==> src/rtl/instrument_fetch_pkg.sv <==
// Shared types and constants for the instrument sample fetch arbiter.
package instrument_fetch_pkg;

    typedef enum logic [1:0] {
        IDLE = 2'd0,
        REQ  = 2'd1,
        WAIT = 2'd2
    } fetch_state_t;

    localparam int ADDR_W         = 24;
    localparam int DATA_W         = 16;
    localparam int TIMEOUT_CYCLES = 4096;

endpackage

==> src/rtl/instrument_fetch_arbiter_rr_arbiter.sv <==
// Combinational round-robin picker: first set request at or after ptr_i,
// wrapping. The pointer itself is owned by the parent.
module rr_arbiter #(
    parameter int NUM_INST = 8,
    parameter int IDX_W    = $clog2(NUM_INST)
) (
    input  logic [NUM_INST-1:0] req_i,
    input  logic [IDX_W-1:0]    ptr_i,
    output logic [NUM_INST-1:0] grant_o,
    output logic [IDX_W-1:0]    grant_idx_o,
    output logic                any_grant_o
);

    logic [IDX_W:0]   sum;
    logic [IDX_W-1:0] idx;

    // Scan from the farthest offset down so the nearest hit to ptr_i wins.
    always_comb begin
        grant_o     = '0;
        grant_idx_o = '0;
        any_grant_o = 1'b0;
        sum         = '0;
        idx         = '0;
        for (int k = NUM_INST - 1; k >= 0; k--) begin
            sum = {1'b0, ptr_i} + (IDX_W + 1)'(k);
            if (sum >= (IDX_W + 1)'(NUM_INST)) begin
                sum = sum - (IDX_W + 1)'(NUM_INST);
            end
            idx = sum[IDX_W-1:0];
            if (req_i[idx]) begin
                grant_idx_o = idx;
                any_grant_o = 1'b1;
            end
        end
        if (any_grant_o) begin
            grant_o[grant_idx_o] = 1'b1;
        end
    end

endmodule

==> src/rtl/instrument_fetch_arbiter.sv <==
// Memory-side responder for per-instrument sample address channels.
// Grants one instrument per DRAM read (round-robin, once per sample period),
// buffers returned samples and presents them to the mixer on sample_tick.
// Optional macro FETCH_TIMEOUT_EN: abandon a fetch after TIMEOUT_CYCLES
// cycles in REQ/WAIT without completion.
module instrument_fetch_arbiter #(
    parameter int NUM_INST = 8,
    parameter int ADDR_W   = instrument_fetch_pkg::ADDR_W,
    parameter int DATA_W   = instrument_fetch_pkg::DATA_W
) (
    input  logic                         clk,
    input  logic                         rst,
    input  logic                         sample_tick,
    input  logic [NUM_INST*ADDR_W-1:0]   inst_addr,
    input  logic [NUM_INST-1:0]          inst_addr_valid,
    output logic [NUM_INST-1:0]          inst_addr_ready,
    output logic [ADDR_W-1:0]            mem_addr,
    output logic                         mem_req_valid,
    input  logic                         mem_req_ready,
    input  logic [DATA_W-1:0]            mem_rd_data,
    input  logic                         mem_rd_valid,
    output logic [NUM_INST*DATA_W-1:0]   sample_out,
    output logic                         sample_out_valid
);
    import instrument_fetch_pkg::*;

    localparam int IDX_W = $clog2(NUM_INST);

    fetch_state_t                       state_q, state_d;
    logic [IDX_W-1:0]                   rr_ptr_q, rr_ptr_d;
    logic [IDX_W-1:0]                   grant_idx_q, grant_idx_d;
    logic [NUM_INST-1:0]                served_q, served_d;
    logic [NUM_INST-1:0]                fresh_q, fresh_d;
    logic [NUM_INST-1:0][DATA_W-1:0]    buf_q, buf_d;
    logic [NUM_INST-1:0][DATA_W-1:0]    sout_q, sout_d;
    logic                               sout_vld_q, sout_vld_d;
    logic [NUM_INST-1:0]                ready_q, ready_d;
    logic [ADDR_W-1:0]                  mem_addr_q, mem_addr_d;
    logic                               req_vld_q, req_vld_d;

    logic [NUM_INST-1:0][ADDR_W-1:0]    addr_vec;
    logic [NUM_INST-1:0]                arb_req;
    logic [NUM_INST-1:0]                arb_grant;
    logic [IDX_W-1:0]                   arb_idx;
    logic                               arb_any;

`ifdef FETCH_TIMEOUT_EN
    logic [15:0]                        tmo_cnt_q, tmo_cnt_d;
`endif

    assign addr_vec = inst_addr;
    assign arb_req  = inst_addr_valid & ~served_q;

    rr_arbiter #(
        .NUM_INST (NUM_INST),
        .IDX_W    (IDX_W)
    ) u_rr_arbiter (
        .req_i       (arb_req),
        .ptr_i       (rr_ptr_q),
        .grant_o     (arb_grant),
        .grant_idx_o (arb_idx),
        .any_grant_o (arb_any)
    );

    // Next-state: fetch FSM, per-period bookkeeping and tick snapshot.
    always_comb begin
        state_d     = state_q;
        rr_ptr_d    = rr_ptr_q;
        grant_idx_d = grant_idx_q;
        served_d    = served_q;
        fresh_d     = fresh_q;
        buf_d       = buf_q;
        sout_d      = sout_q;
        sout_vld_d  = 1'b0;
        ready_d     = '0;
        mem_addr_d  = mem_addr_q;
        req_vld_d   = req_vld_q;
`ifdef FETCH_TIMEOUT_EN
        tmo_cnt_d   = (state_q == IDLE) ? '0 : tmo_cnt_q + 16'd1;
`endif
        case (state_q)
            IDLE: begin
                if (arb_any) begin
                    ready_d     = arb_grant;
                    mem_addr_d  = addr_vec[arb_idx];
                    served_d    = served_q | arb_grant;
                    grant_idx_d = arb_idx;
                    rr_ptr_d    = (arb_idx == IDX_W'(NUM_INST - 1)) ? '0 : arb_idx + 1'b1;
                    req_vld_d   = 1'b1;
                    state_d     = REQ;
                end
            end
            REQ: begin
                if (mem_req_ready) begin
                    req_vld_d = 1'b0;
                    state_d   = WAIT;
                end
            end
            WAIT: begin
                if (mem_rd_valid) begin
                    buf_d[grant_idx_q]   = mem_rd_data;
                    fresh_d[grant_idx_q] = 1'b1;
                    state_d              = IDLE;
                end
            end
            default: begin
                req_vld_d = 1'b0;
                state_d   = IDLE;
            end
        endcase
`ifdef FETCH_TIMEOUT_EN
        // Give up on a fetch that has not completed; the channel stays served.
        if (state_q != IDLE && !(state_q == WAIT && mem_rd_valid) &&
            tmo_cnt_q == 16'(TIMEOUT_CYCLES - 1)) begin
            req_vld_d = 1'b0;
            state_d   = IDLE;
        end
`endif
        // Snapshot includes a response landing this cycle, then opens a new period.
        if (sample_tick) begin
            for (int i = 0; i < NUM_INST; i++) begin
                sout_d[i] = fresh_d[i] ? buf_d[i] : '0;
            end
            sout_vld_d = 1'b1;
            served_d   = '0;
            fresh_d    = '0;
        end
    end

    // State registers; reset abandons any in-flight fetch.
    always_ff @(posedge clk or negedge rst) begin
        if (!rst) begin
            state_q     <= IDLE;
            rr_ptr_q    <= '0;
            grant_idx_q <= '0;
            served_q    <= '0;
            fresh_q     <= '0;
            buf_q       <= '0;
            sout_q      <= '0;
            sout_vld_q  <= 1'b0;
            ready_q     <= '0;
            mem_addr_q  <= '0;
            req_vld_q   <= 1'b0;
`ifdef FETCH_TIMEOUT_EN
            tmo_cnt_q   <= '0;
`endif
        end else begin
            state_q     <= state_d;
            rr_ptr_q    <= rr_ptr_d;
            grant_idx_q <= grant_idx_d;
            served_q    <= served_d;
            fresh_q     <= fresh_d;
            buf_q       <= buf_d;
            sout_q      <= sout_d;
            sout_vld_q  <= sout_vld_d;
            ready_q     <= ready_d;
            mem_addr_q  <= mem_addr_d;
            req_vld_q   <= req_vld_d;
`ifdef FETCH_TIMEOUT_EN
            tmo_cnt_q   <= tmo_cnt_d;
`endif
        end
    end

    assign inst_addr_ready  = ready_q;
    assign mem_addr         = mem_addr_q;
    assign mem_req_valid    = req_vld_q;
    assign sample_out       = sout_q;
    assign sample_out_valid = sout_vld_q;

endmodule

==> config.mk <==
export PLATFORM = ihp-sg13g2
export DESIGN_NAME = instrument_fetch_arbiter
export DESIGN_NICKNAME = d
export VERILOG_FILES = /design/src/rtl/instrument_fetch_pkg.sv /design/src/rtl/instrument_fetch_arbiter_rr_arbiter.sv /design/src/rtl/instrument_fetch_arbiter.sv
export SDC_FILE = /design/constraint.sdc
export NUM_CORES = 1
export LEC_CHECK = 0
export BUFFER_PORTS_ARGS = -buffer_cell sg13g2_buf_2
export CAP_MARGIN = 20
export CORE_MARGIN = 24
export CORE_UTILIZATION = 55
export DETAILED_ROUTE_END_ITERATION = 7
export PLACE_DENSITY_LB_ADDON = 0.2
export REMOVE_ABC_BUFFERS = 1
export SYNTH_ARGS = -nofsm -noshare
export SYNTH_HDL_FRONTEND = slang
export SYNTH_SLANG_ARGS = --single-unit
export TNS_END_PERCENT = 20
==> constraint.sdc <==
create_clock -name clk -period 4.5 [get_ports clk]
set_input_delay 0.9 -clock clk [delete_from_list [all_inputs] [get_ports clk]]
set_output_delay 0.9 -clock clk [all_outputs]
set_load 0.02 [all_outputs]
==> results, run 1 <==
- The number of clock buffers inserted by TritonCTS is 49.
- The cell class contributing the biggest share of worst-path delay is simple AND/OR/NAND/NOR gates.
- For this design the ratio of total power to cell area is 339 mW/mm2.
- The iteration-0 DRC count of the detailed router is 797.
- STA puts the critical path data required time at approximately 4700 ps.
- The clock tree from TritonCTS is done.
- The via count of the routed design is 11,300.
- In this run the critical register-to-register path is launched from rr_ptr_q[1].
- After legalization and detailed placement, the total HPWL measured 50.0 mm.
- The inserted tap cell count is 0.
- The worst slew slack as a fraction of its limit is 68.1%.
- The clock skew after layout is 8.96 ps.
- The endpoint identified for the worst register-to-register timing path is mem_addr[16].
- The number of input and output port buffers inserted is 382.
- In the finished design, the share of the clock period the worst path needs comes to a little over two thirds.
- The count of antenna-violating nets left after detailed routing is 0.
- The global-route wire length before repair is 92.7 mm.
- The count of yosys warnings during synthesis is 1.
- The number of antenna diodes in the final layout is 0.
- After detailed routing, the number of remaining DRC violations is 0.
- Setup repair after global routing left no endpoint under its margin.
- The post-synthesis to final-layout area growth is 20.4%.
- The die is 270 um tall.
- The most common cell after layout, fill and taps aside is sg13g2_buf_2.
- The detailed-router iteration count before antenna repair is 4.
- The via count of the first global-routing pass is 12,100.
- The number of max-fanout violations in the final report came to 0.
- The leakage power of the design is 1240 nW.
- The cell count after synthesis is 1,328.
- The tool flagged a number of max-cap violations equal to 0.
- The clock tree root buffer cell is sg13g2_buf_8.
- Global routing consumed, on the Metal2 layer, 25.0% of the routing resources.
- The maximum number of pins on one net before global-route repair is 9.
- The average instance in the mapped netlist occupies approximately 20 um2.
- For this configuration, the core starts out at a cell density of 55.7%.
- The number of instances on the worst hold path is 2.
- The number of vias per cell is 6.28.
- At the pin with the least slew margin, the transition time is ~800 ps.
- The path depth of the worst reg2reg path is 14.
- In this run, distinct cell masters in the synthesized netlist total 33.
- The cell with the most instances on the worst path is sg13g2_buf_1.
- The Metal3 track demand over resource in global routing is around a fifth.
- VDD sags by at most around 0.0054 V.
- Derived from the worst setup path, the maximum achievable clock frequency is 318 MHz.
- The post-cts resize count is 0.
- The total detailed-routing wirelength is 63.2 mm.
- The nature of the critical path startpoint is an input pin.
- The path class of the lowest-slack min-delay path is flip-flop to flip-flop.
- For this run, the total global-route usage over all layers was measured as 11.2%.
- The H-tree was split into 3 levels.
- The number of inserted filler cells in the final layout is 2,241.
- The global routing usage on Metal4 is 0.307%.
- The data arrival time at the worst-slack endpoint is 3330 ps.
- The final hold violation count is 0.
- The total area of multi-input combinational cells is 0.00974 mm2.
- The congestion estimate from routability-driven global placement came to 0.672.
- In this run, post-CTS hold repair placed 0 buffers.
- Measured on the finished design, the core utilization comes to 67.1%.
- The post-synthesis register bit count is 314.
- In this run the most critical hold path is launched from sample_out[122].
- The worst stage delay on the critical path is approximately 360 ps.
- Together, buffers and inverters on the worst path number 5.
- The net total in the final layout is 2,029.
- The count of final setup violators is 0.
- The library cells used most frequently in the layout, excluding fill and tap cells, are 382 x sg13g2_buf_2, 314 x sg13g2_dfrbpq_1, 189 x sg13g2_mux2_1.
- For this run, the register share of the synthesized area comes to 56.8%.
- The hold path endpoint is sample_out[122].
- The horizontal die dimension is 270 um.
- The total count of max-transition violations in the final report is 0.
- Traced cell by cell, the critical path runs through buf_2, nor2b_1, buf_1, mux4_1, nor3_1, nor2_1, nor3_1, a221oi_1, nand3_1, buf_4, buf_1, buf_1, mux2_1, a22oi_1, nand2_1.
- The critical path class is input pin to flip-flop.
- The final critical path time including I/O delays and setup is 3150 ps.
- Registers take 0.0154 mm2.
- The flow ran to the end, and the final reports show no timing, DRC or antenna violations.
- The critical path crosses 15 cells after its start point.
- The number of antenna violations at the first check in global routing was 0.
- The floorplan step defined a core boundary enclosing a little under 0.05 mm2.
- The post-CTS setup repair buffer count is 0.
- The clock sink total is around 310.
- Metal2 is the most crowded layer.
- The worst setup path is captured at a flip-flop.
- The die area is 0.0729 mm2.
- In this run the register-to-register setup slack is 1440 ps.
- The standard cell with the maximum stage delay on the critical path is sg13g2_nand3_1.
- The clock edge transition at the registers on the reported setup and hold paths is approximately 30 ps.
- Hold timing on the final database bottoms out at a slack of 286 ps.
- The final global-route overflow total is 0.
- The share of cells above drive strength 1 is between 20% and 30%.
- In this run the deepest clock path goes through 3 buffers.
- The I/O pin count is ~380.
- After detailed routing, the average wire length per cell comes to between 30 and 40 um.
- The clock reaches the later pin of the worst-skew pair after 310 ps.
- After floorplanning, the core was divided into 58 placement rows.
- The total standard cell area after synthesis is roughly 0.027 mm2.
- The maximum fanout along the worst path is 8.
==> registers in the layout, indices dropped and copies added (netlist names) <==
register / count
buf_q: 128
fresh_q: 8
grant_idx_q: 3
inst_addr_ready: 8
mem_addr: 24
mem_req_valid: 1
rr_ptr_q: 3
sample_out: 128
sample_out_valid: 1
served_q: 8
state_q: 2
==> layout make-up <==
cell class              instances  share of cell area, %
inverters                     144                   2.43
multi-input cells             758                   29.9
flip-flops and latches        314                   47.2
repair buffers                541                   14.2
clock buffers                  50                   6.35
==> metrics by stage <==
| step | power (W) | area, um2 | instances | setup slack [ps] | TNS [ps] |
|---|---|---|---|---|---|
| after global routing | 0.0115 | 32600 | 1807 | 1160 | 0 |
| after CTS | 0.0110 | 32600 | 1807 | 1440 | 0 |
| after detailed placement | 0.00878 | 30500 | 1757 | 1110 | 0 |
| after global placement | 0.00869 | 30500 | 1757 | 1200 | 0 |
| final | 0.0111 | 32600 | 1807 | 1350 | 0 |
| after floorplan | 0.00765 | 25900 | 1216 | -631 | -19850 |
==> cell usage after synthesis (all sizes together) <==
| cell type | instances | share of area (%) |
|---|---|---|
| or3 | 3 | 0.14 |
| buf | 112 | 4.4 |
| and2 | 14 | 0.47 |
| nor2b | 10 | 0.33 |
| xnor2 | 2 | 0.11 |
| a22oi | 52 | 2.1 |
| o21ai | 163 | 5.5 |
| or2 | 2 | 0.067 |
| nand2 | 37 | 1.0 |
| nor3 | 19 | 0.69 |
| mux4 | 37 | 5.2 |
| a21oi | 20 | 0.67 |
| nor2 | 40 | 1.1 |
| dfrbpq | 314 | 57 |
| nand3 | 9 | 0.30 |
| xor2 | 1 | 0.054 |
| a221oi | 5 | 0.27 |
| nand2b | 140 | 4.7 |
| inv | 144 | 2.9 |
| nand3b | 1 | 0.047 |
| a21o | 5 | 0.23 |
| mux2 | 190 | 13 |
| nand4 | 2 | 0.080 |
| nor4 | 6 | 0.24 |
==> worst reg2reg max path, stage delays in order, from the launching register on <==
cell             delay [ps]
sg13g2_dfrbpq_1         290
sg13g2_buf_1            220
sg13g2_buf_1            250
sg13g2_mux4_1           350
sg13g2_mux2_2           190
sg13g2_a21oi_1           90
sg13g2_o21ai_1           70
sg13g2_a221oi_1         150
sg13g2_nand3_1          360
sg13g2_buf_4            210
sg13g2_buf_1            200
sg13g2_buf_1            220
sg13g2_mux2_1           170
sg13g2_a22oi_1          100
sg13g2_nand2_1           70
==> power by group <==
group / switching [W] / internal, W / total [W]
sequential: 0.000172 / 0.00473 / 0.00490
combinational: 0.00185 / 0.00206 / 0.00391
clock: 0.000778 / 0.00147 / 0.00224
==> kinds of logic after synthesis <==
logic type      Yosys count  share of synthesized area (%)
flops                   314                           56.8
buf+inv                 256                           7.29
simple gates            283                           9.13
mux                     227                           17.9
compound gates          245                           8.71
xor+xnor                  3                          0.161
==> how the worst max path moves through the flow <==
stage / from / end / slack, ps
4_1_cts: inst_addr_valid[5] / mem_addr[16] / 1440
3_3_place_gp: inst_addr_valid[5] / mem_addr[21] / 1200
2_1_floorplan: inst_addr_valid[5] / mem_addr[15] / -630
3_5_place_dp: inst_addr_valid[5] / mem_addr[16] / 1110
6_report: inst_addr_valid[5] / mem_addr[16] / 1350
5_1_grt: inst_addr_valid[5] / mem_addr[8] / 1160
==> per-layer routing <==
layer	wire, um	vias to the layer above	share of wire [%]
Metal3	31600	258	50
Metal5	15	-	0.024
Metal2	29900	5333	47
Metal4	1680	4	2.7
Metal1	-	5745	-
No activity file was read; power rests on OpenSTA's default activity.
==> inputs of run 2 (changes only) <==
- CORE_UTILIZATION: 55 -> 54
- clock period: 4.5 -> 3.2 ns (I/O delays scaled with it)
==> run 2 against run 1 <==
  * Setup slack worse by 730 ps
  * Via count grew 0.64%
  * Count of clock-buffer cells in the layout unchanged
  * Non-clock buffer count rose by 13
  * Hold slack lost 1.2 ps
  * Routed wire length rose by 0.34%
  * Critical endpoint unchanged
==> results, run 2 (synthesized netlist as in run 1, its figures left out) <==
- The number of diodes is 0 (unchanged).
- The worst stage delay on the critical path is 290 ps (-70 ps).
- The die height is 272 um (+0.76%).
- The nature of the critical path startpoint is an input pin.
- The post-cts resize count is 0 (unchanged).
- The inserted tap cell count is 0 (unchanged).
- The final hold violation count is 0 (unchanged).
- The global routing usage on Metal2 is 24.5% (-0.59 points).
- The effective utilization at floorplan is 55.3% (-0.48 points).
- The post-route setup TNS was 0 ps (unchanged).
- In this run the critical register-to-register path is captured at mem_addr[17].
- The required time reported for the critical path endpoint is 3380 ps (-1300 ps).
- The clock sink total is 314 (unchanged).
- The number of max-fanout violations in the final report was 0 (unchanged).
- The path depth of the worst reg2reg path came to 12 (-2).
- The remaining design rule violation count came to 0 (unchanged).
- The path class of the lowest-slack min-delay path is flip-flop to flip-flop.
- The count of final setup violators is 0 (unchanged).
- The number of clock buffers inserted by TritonCTS is 49 (unchanged).
- The worst-case clock buffer depth was 3 (unchanged).
- The fmax is 388 MHz.
- The clock edge transition at the registers on the reported setup and hold paths is 20 ps (about the same).
- The number of instances on the worst hold path is 2 (unchanged).
- The post-cts hold buffer count was 0 (unchanged).
- The largest vdd supply drop was 0.00848 V (+56%).
- The number of levels in the clock H-tree came to 3 (unchanged).
- The via count of the routed design is 11,400 (+0.64%).
- The clock skew after layout is 8.21 ps (-0.743 ps).
- The slowest stage of the critical path belongs to the cell sg13g2_nand3_1.
- The maximum number of pins on one net before global-route repair came to 9 (unchanged).
- The register-to-register path setup slack was 620 ps (-820 ps).
- In the layout the commonest cells are 394 x sg13g2_buf_2, 314 x sg13g2_dfrbpq_1, 189 x sg13g2_mux2_1.
- Among cell families on the critical path, the largest total delay comes from simple AND/OR/NAND/NOR gates.
- The post-route core utilization is 66.8% (-0.32 points).
- The via count of the first global-routing pass was 12,300 (+1.4%).
- The signal on the critical path passes through buf_2, nor2b_1, mux4_1, nor3_1, nor2_1, nor3_1, a221oi_1, nand3_1, buf_2, buf_1, mux4_1, a22oi_1, nand2_1.
- The post-CTS setup repair buffer count came to 0 (unchanged).
- The detail-routed net length per standard cell is 34.8 um (-0.37%).
- The global routing stage identified its most utilized layer as Metal2.
- The half-perimeter wire length of the detailed placement result is 50.3 mm (+0.52%).
- Leaving out fill and tap cells, the most frequent cell in the layout is sg13g2_buf_2.
- By startpoint and endpoint, the worst setup path is classified as input pin to flip-flop.
- The worst hold path terminates at sample_out[108].
- The maximum fanout along the worst path is 8 (unchanged).
- The worst slack at placement came to 320 ps (-787 ps).
- The leakage power of the design came to 1260 nW (+1.4%).
- The count of antenna-violating nets left after detailed routing came to 0 (unchanged).
- The post-synthesis to final-layout area growth is 20.8%.
- The filler-free cell count of the finished design is 1,820 (+0.72%).
- The iteration-0 DRC count of the detailed router is 578 (-27%).
- The post-placement cell count is 1,770 (+0.74%).
- The worst setup margin was 619 ps (-732 ps).
- The overall power is 0.0157 W (+42%).
- The number of vias per cell is 6.27 (about the same).
- TritonCTS built the clock tree.
- The flow ran to the end, and the final reports show no timing, DRC or antenna violations.
- The total detailed-routing wirelength is 63.4 mm (+0.34%).
- The worst slew slack as a fraction of its limit is 75.9% (+7.8 points).
- The beginning of the worst register-to-register path is rr_ptr_q[1].
- The final global-route overflow total came to 0 (unchanged).
- The last weighted congestion value of the routability-driven placer is 0.649 (-3.5%).
- The kind of end point of the critical path is a flip-flop.
- The I/O pin count came to 383 (unchanged).
- The horizontal die dimension is 272 um (+0.76%).
- The Metal3 track demand over resource in global routing is 19.6% (-0.18 points).
- The number of antenna violations at the first check in global routing came to 0 (unchanged).
- The detailed-router iteration count before antenna repair is 4 (unchanged).
- The latest clock arrival within the worst-skew pair came to 310 ps (about the same).
- The net total in the final layout was 2,042 (+0.64%).
- Setup repair after global routing left no endpoint under its margin.
- The die area is 0.0740 mm2 (+1.5%).
- The number of input and output port buffers inserted is 382 (unchanged).
- The placeable core region is 0.0490 mm2 (+0.87%).
- The global routing usage on Metal4 was 0.193% (-0.11 points).
- Dividing the final minimum period by the clock period gives 80.6%.
- The total count of max-transition violations in the final report was 0 (unchanged).
- The number of max-capacitance violations reported is 0 (unchanged).
- The count of buffering cells on the critical path with inverters included is 3 (-2).
- The final critical path time including I/O delays and setup is 2580 ps.
- Clock tree synthesis selected as its root buffer the cell sg13g2_buf_8.
- The data arrival time at the worst-slack endpoint is 2760 ps (-570 ps).
- The global-route wire length before repair came to 92.4 mm (-0.27%).
- The startpoint identified for the worst hold timing path is sample_out[108].
- The power density relative to cell area is 478 mW/mm2 (+41%).
- The overall global routing resource usage is 10.9% (-0.21 points).
- The share of cells above drive strength 1 is 24.8% (+0.49 points).
- The pin slew with the least headroom to its limit is 604 ps (-195 ps).
- The number of rows created at floorplan is 58 (unchanged).
run 2: changes by cell type in the layout (fill, tap and decap cells not counted):
cell          before  now
sg13g2_buf_8       9   10
sg13g2_buf_4       1    0
sg13g2_buf_2     382  394
sg13g2_buf_1     158  159
run 2: worst max-delay path by stage:
| stage | from | end | slack, ps | depth (start not counted) |
|---|---|---|---|---|
| detailed placement | inst_addr_valid[4] | mem_addr[8] | 320 | 13 |
| finish | inst_addr_valid[4] | mem_addr[16] | 620 | 13 |
| floorplan | inst_addr_valid[5] | mem_addr[15] | -1670 | 10 |
| CTS | rr_ptr_q[1] | mem_addr[17] | 630 | 12 |
| global placement | inst_addr_valid[0] | mem_addr[17] | 390 | 13 |
| global route | rr_ptr_q[0] | mem_addr[17] | 410 | 12 |
run 2: power by group:
part / internal [W] / total (W) / switching [W]
Clock: 0.00206 / 0.00316 / 0.00110
Sequential: 0.00665 / 0.00688 / 0.000234
Combinational: 0.00296 / 0.00561 / 0.00265
run 2: cell type report:
class	count	area, um2
multi-input combinational	758	9740
sequential	314	15400
fill	2278	16300
timing repair buffer	554	4750
clock buffer	50	2070
inverter	144	793
run 2: tightest hold or removal path, delay by kind of cell, from the launching register on:
kind / cells / cell delay (ps)
compound gates: 1 / 40
buf+inv: 1 / 30
flops: 1 / 170
run 2: through the flow:
step / cell area, um2 / hold slack, ps
after floorplan: 25900 / 253
after global placement: 30700 / 277
after detailed placement: 30700 / 276
after CTS: 32700 / 289
after global routing: 32700 / 295
final: 32700 / 285
run 2: layer usage:
metal	routed length, um	vias to the layer above
Metal1	-	5773
Metal5	28	-
Metal4	1940	2
Metal3	32200	246
Metal2	29300	5392
==> inputs of run 3 (changes only) <==
- ABC_AREA: default -> 1
- clock period: 3.2 -> 2.6 ns (I/O delays scaled with it)
==> run 3 against run 2 <==
  * Sequential share of layout area shrank 0.29 points
  * Routed wire length grew 13%
  * Clock skew grew 2.3 ps
  * Die area shrank 0.64%
  * Combinational power grew 58%
  * Final area grew 0.64%
  * Clock power grew 23%
  * Synthesized cell count grew 29%
  * Count of clock-buffer cells in the layout is the same
  * Via count grew 19%
  * Area after synthesis shrank 0.78%
  * Register-to-register slack lost 350 ps
  * Largest power group is now combinational cells
  * Highest routed layer unchanged
==> results, run 3 <==
- The area growth from synthesis to layout is 22.6%.
- The overall global routing resource usage is 12.5% (+1.5 points).
- The worst-case clock buffer depth is 3 (unchanged).
- The number of levels in the clock H-tree is 3 (unchanged).
- The share of cells above drive strength 1 is 22.6% (-2.2 points).
- The total count of max-transition violations in the final report is 0 (unchanged).
- The count of unique library cells instantiated by Yosys is 29 (-12%).
- The worst hold slack after final layout is 288 ps (+2.60 ps).
- The cell with the most instances on the worst path is sg13g2_nand2_1.
- Counting I/O delays and the setup requirement, the final critical path takes between 2000 and 2500 ps.
- The latest clock arrival within the worst-skew pair is 310 ps (about the same).
- The mean instance size in the synthesized netlist is 15.8 um2 (-23%).
- The number of inserted filler cells in the final layout is 2,394 (+5.1%).
- The placeable core region came to 0.0488 mm2 (-0.43%).
- The cell count after synthesis is 1,707 (+29%).
- The die area was 0.0735 mm2 (-0.64%).
- The number of vias per cell was 6.06 (-3.4%).
- The post-route setup TNS was 0 ps (unchanged).
- The critical path is of the flip-flop to flip-flop type.
- The count of buffering cells on the critical path with inverters included is 4 (+1).
- The count of final setup violators is 0 (unchanged).
- The final hold violation count was 0 (unchanged).
- The library cell with the highest instance count after synthesis is sg13g2_nand2_1.
- The count of yosys warnings during synthesis is 1 (unchanged).
- The total standard cell area after synthesis is 0.0269 mm2 (-0.78%).
- The run finished with clean final reports.
- The remaining design rule violation count is 0 (unchanged).
- The number of diodes was 0 (unchanged).
- The number of antenna violations at the first check in global routing is 0 (unchanged).
- The cell type with the largest total area after synthesis is sg13g2_dfrbpq_1.
- The inserted tap cell count is 0 (unchanged).
- The effective utilization at floorplan was 55.1% (-0.19 points).
- Setup repair after global routing left no endpoint under its margin.
- By area the synthesized netlist is led by sg13g2_dfrbpq_1 57%, sg13g2_nand2_1 12%, sg13g2_o21ai_1 9.0%, sg13g2_inv_1 3.6%, sg13g2_nor2b_1 2.6%.
- The iteration-0 DRC count of the detailed router is 1,037 (+79%).
- The number of rows created at floorplan is 58 (unchanged).
- For this design, the slowest cell found on the critical path is sg13g2_dfrbpq_2.
- The main flop type after synthesis is sg13g2_dfrbpq_1.
- The post-cts hold buffer count is 0 (unchanged).
- The final global-route overflow total is 0 (unchanged).
- The horizontal die dimension came to 271 um (-0.32%).
- The maximum number of pins on one net before global-route repair was 9 (unchanged).
- The worst stage delay on the critical path came to 250 ps (-40 ps).
- On the critical path the largest part of the delay comes from simple AND/OR/NAND/NOR gates.
- The leakage power of the design is 1210 nW (-4.1%).
- Derived from the worst setup path, the maximum achievable clock frequency is 429 MHz.
- The required time reported for the critical path endpoint was 2780 ps (-600 ps).
- The power density relative to cell area is 646 mW/mm2 (+35%).
- The root buffer cell chosen for the clock tree is sg13g2_buf_8.
- The last weighted congestion value of the routability-driven placer is 0.650 (+0.25%).
- Leaving out fill and tap cells, the most frequent cells in the layout are 439 x sg13g2_nand2_1, 397 x sg13g2_buf_2, 312 x sg13g2_dfrbpq_1.
- The maximum fanout along the worst path was 8 (unchanged).
- The half-perimeter wire length of the detailed placement result was 57.0 mm (+13%).
- The worst slew slack as a fraction of its limit was 83.2% (+7.3 points).
- STA classifies the critical path startpoint as a flip-flop.
- The number of max-fanout violations in the final report was 0 (unchanged).
- The total detailed-routing wirelength came to 71.3 mm (+13%).
- Leaving out fill and tap cells, the most frequent cell in the layout is sg13g2_nand2_1.
- The clock sink total is 314 (unchanged).
- The data arrival time at the worst-slack endpoint is 2520 ps (-240 ps).
- The detailed-router iteration count before antenna repair is 5 (+1).
- The net total in the final layout is 2,471 (+21%).
- STA classifies the critical path endpoint as a flip-flop.
- The pin slew with the least headroom to its limit was 421 ps (-183 ps).
- The post-synthesis register bit count was 314 (unchanged).
- The area share of the leading cell type in the synthesized netlist is 57.2% (+0.44 points).
- The count of antenna-violating nets left after detailed routing is 0 (unchanged).
- The detail-routed net length per standard cell is 31.7 um (-8.9%).
- The clock skew after layout was 10.5 ps (+2.31 ps).
- The clock edge transition at the registers on the reported setup and hold paths came to 30 ps (about the same).
- The final cycle utilization of the critical path is 89.7%.
- By count the netlist is led by 439 x sg13g2_nand2_1, 314 x sg13g2_dfrbpq_1, 267 x sg13g2_o21ai_1, 179 x sg13g2_inv_1, 77 x sg13g2_nor2b_1.
- The number of max-capacitance violations reported was 0 (unchanged).
- The I/O pin count came to 383 (unchanged).
- The sequential cell area fraction in the yosys report was 57.2% (+0.44 points).
- The via count of the first global-routing pass is 14,000 (+14%).
- The number of input and output port buffers inserted came to 382 (unchanged).
- The path class of the lowest-slack min-delay path is flip-flop to flip-flop.
- The die height is 271 um (-0.32%).
- The number of clock buffers inserted by TritonCTS was 49 (unchanged).
- The global-route wire length before repair was 104 mm (+13%).
- The post-route core utilization was 67.5% (+0.72 points).
- The largest vdd supply drop came to 0.0586 V (+590%).
- The via count of the routed design was 13,600 (+19%).
- TritonCTS built the clock tree.
- Walking the worst path, the cells encountered are buf_2, nand3_1, nand2_1, nand2_1, nand3_1, nand2_2, o21ai_1, nand2_1, nand2_1, nand2_1, nand2_1, nand2_1, buf_1, a21oi_1, buf_1, buf_1, nand2_1, nor2b_1, nand2_1, nand3_1, nand2_1.
run 3: cell type report:
| type | count | area [um2] | share of cell area (%) |
|---|---|---|---|
| clock buffers | 50 | 2070 | 6.29 |
| repair buffers | 589 | 5060 | 15.3 |
| inverters | 187 | 1050 | 3.20 |
| multi-input cells | 1109 | 9380 | 28.5 |
| flip-flops and latches | 314 | 15400 | 46.7 |
run 3: cells by family after synthesis:
kind of cell	count (synthesis)	share of synthesized area [%]
flops	314	57.2
buf+inv	284	7.90
simple gates	755	22.8
compound gates	350	11.9
xor+xnor	4	0.216
run 3: repair_timing:
| item | in CTS | in global routing |
|---|---|---|
| setup buffers | 0 | 2 |
| gates resized for setup | 0 | 6 |
| setup endpoints to repair | 0 | 26 |
run 3: tightest hold or removal path, stage by stage (launching register included):
cell	delay, ps
sg13g2_dfrbpq_1	170
sg13g2_inv_1	40
sg13g2_o21ai_1	50
run 3: through the flow:
step / setup slack (ps) / instance area (um2) / power [W] / cells
2_1_floorplan: -484 / 25800 / 0.0140 / 1610
3_3_place_gp: 85.6 / 30800 / 0.0169 / 2197
3_5_place_dp: 91.1 / 30800 / 0.0171 / 2197
4_1_cts: 128 / 32900 / 0.0210 / 2247
5_1_grt: 12.1 / 32900 / 0.0225 / 2249
6_report: 269 / 32900 / 0.0213 / 2249
run 3: layer usage:
| layer | track usage (%) | vias to the layer above | wire [um] |
|---|---|---|---|
| Metal5 | 0 | - | 62 |
| Metal4 | 0.995 | 6 | 3650 |
| Metal3 | 20.7 | 408 | 33600 |
| Metal2 | 29.1 | 6398 | 34100 |
| Metal1 | - | 6807 | - |
run 3: power breakdown:
| part | switching [W] | internal (W) |
|---|---|---|
| combinational | 0.00588 | 0.00299 |
| clock | 0.00136 | 0.00254 |
| sequential | 0.000277 | 0.00824 |
run 3: worst paths after layout:
| check | from | to | slack [ps] | depth (start not counted) |
|---|---|---|---|---|
| max | rr_ptr_q[0] | mem_addr[8] | 270 | 21 |
| min | sample_out[4] | sample_out[4] | 290 | 2 |
| max reg2reg | rr_ptr_q[0] | mem_addr[8] | 270 | 21 |
| min reg2reg | sample_out[4] | sample_out[4] | 290 | 2 |
| max in group asynchronous | rst | sample_out[6] | 1310 | 4 |
| min in group asynchronous | rst | buf_q[33] | 640 | 2 |
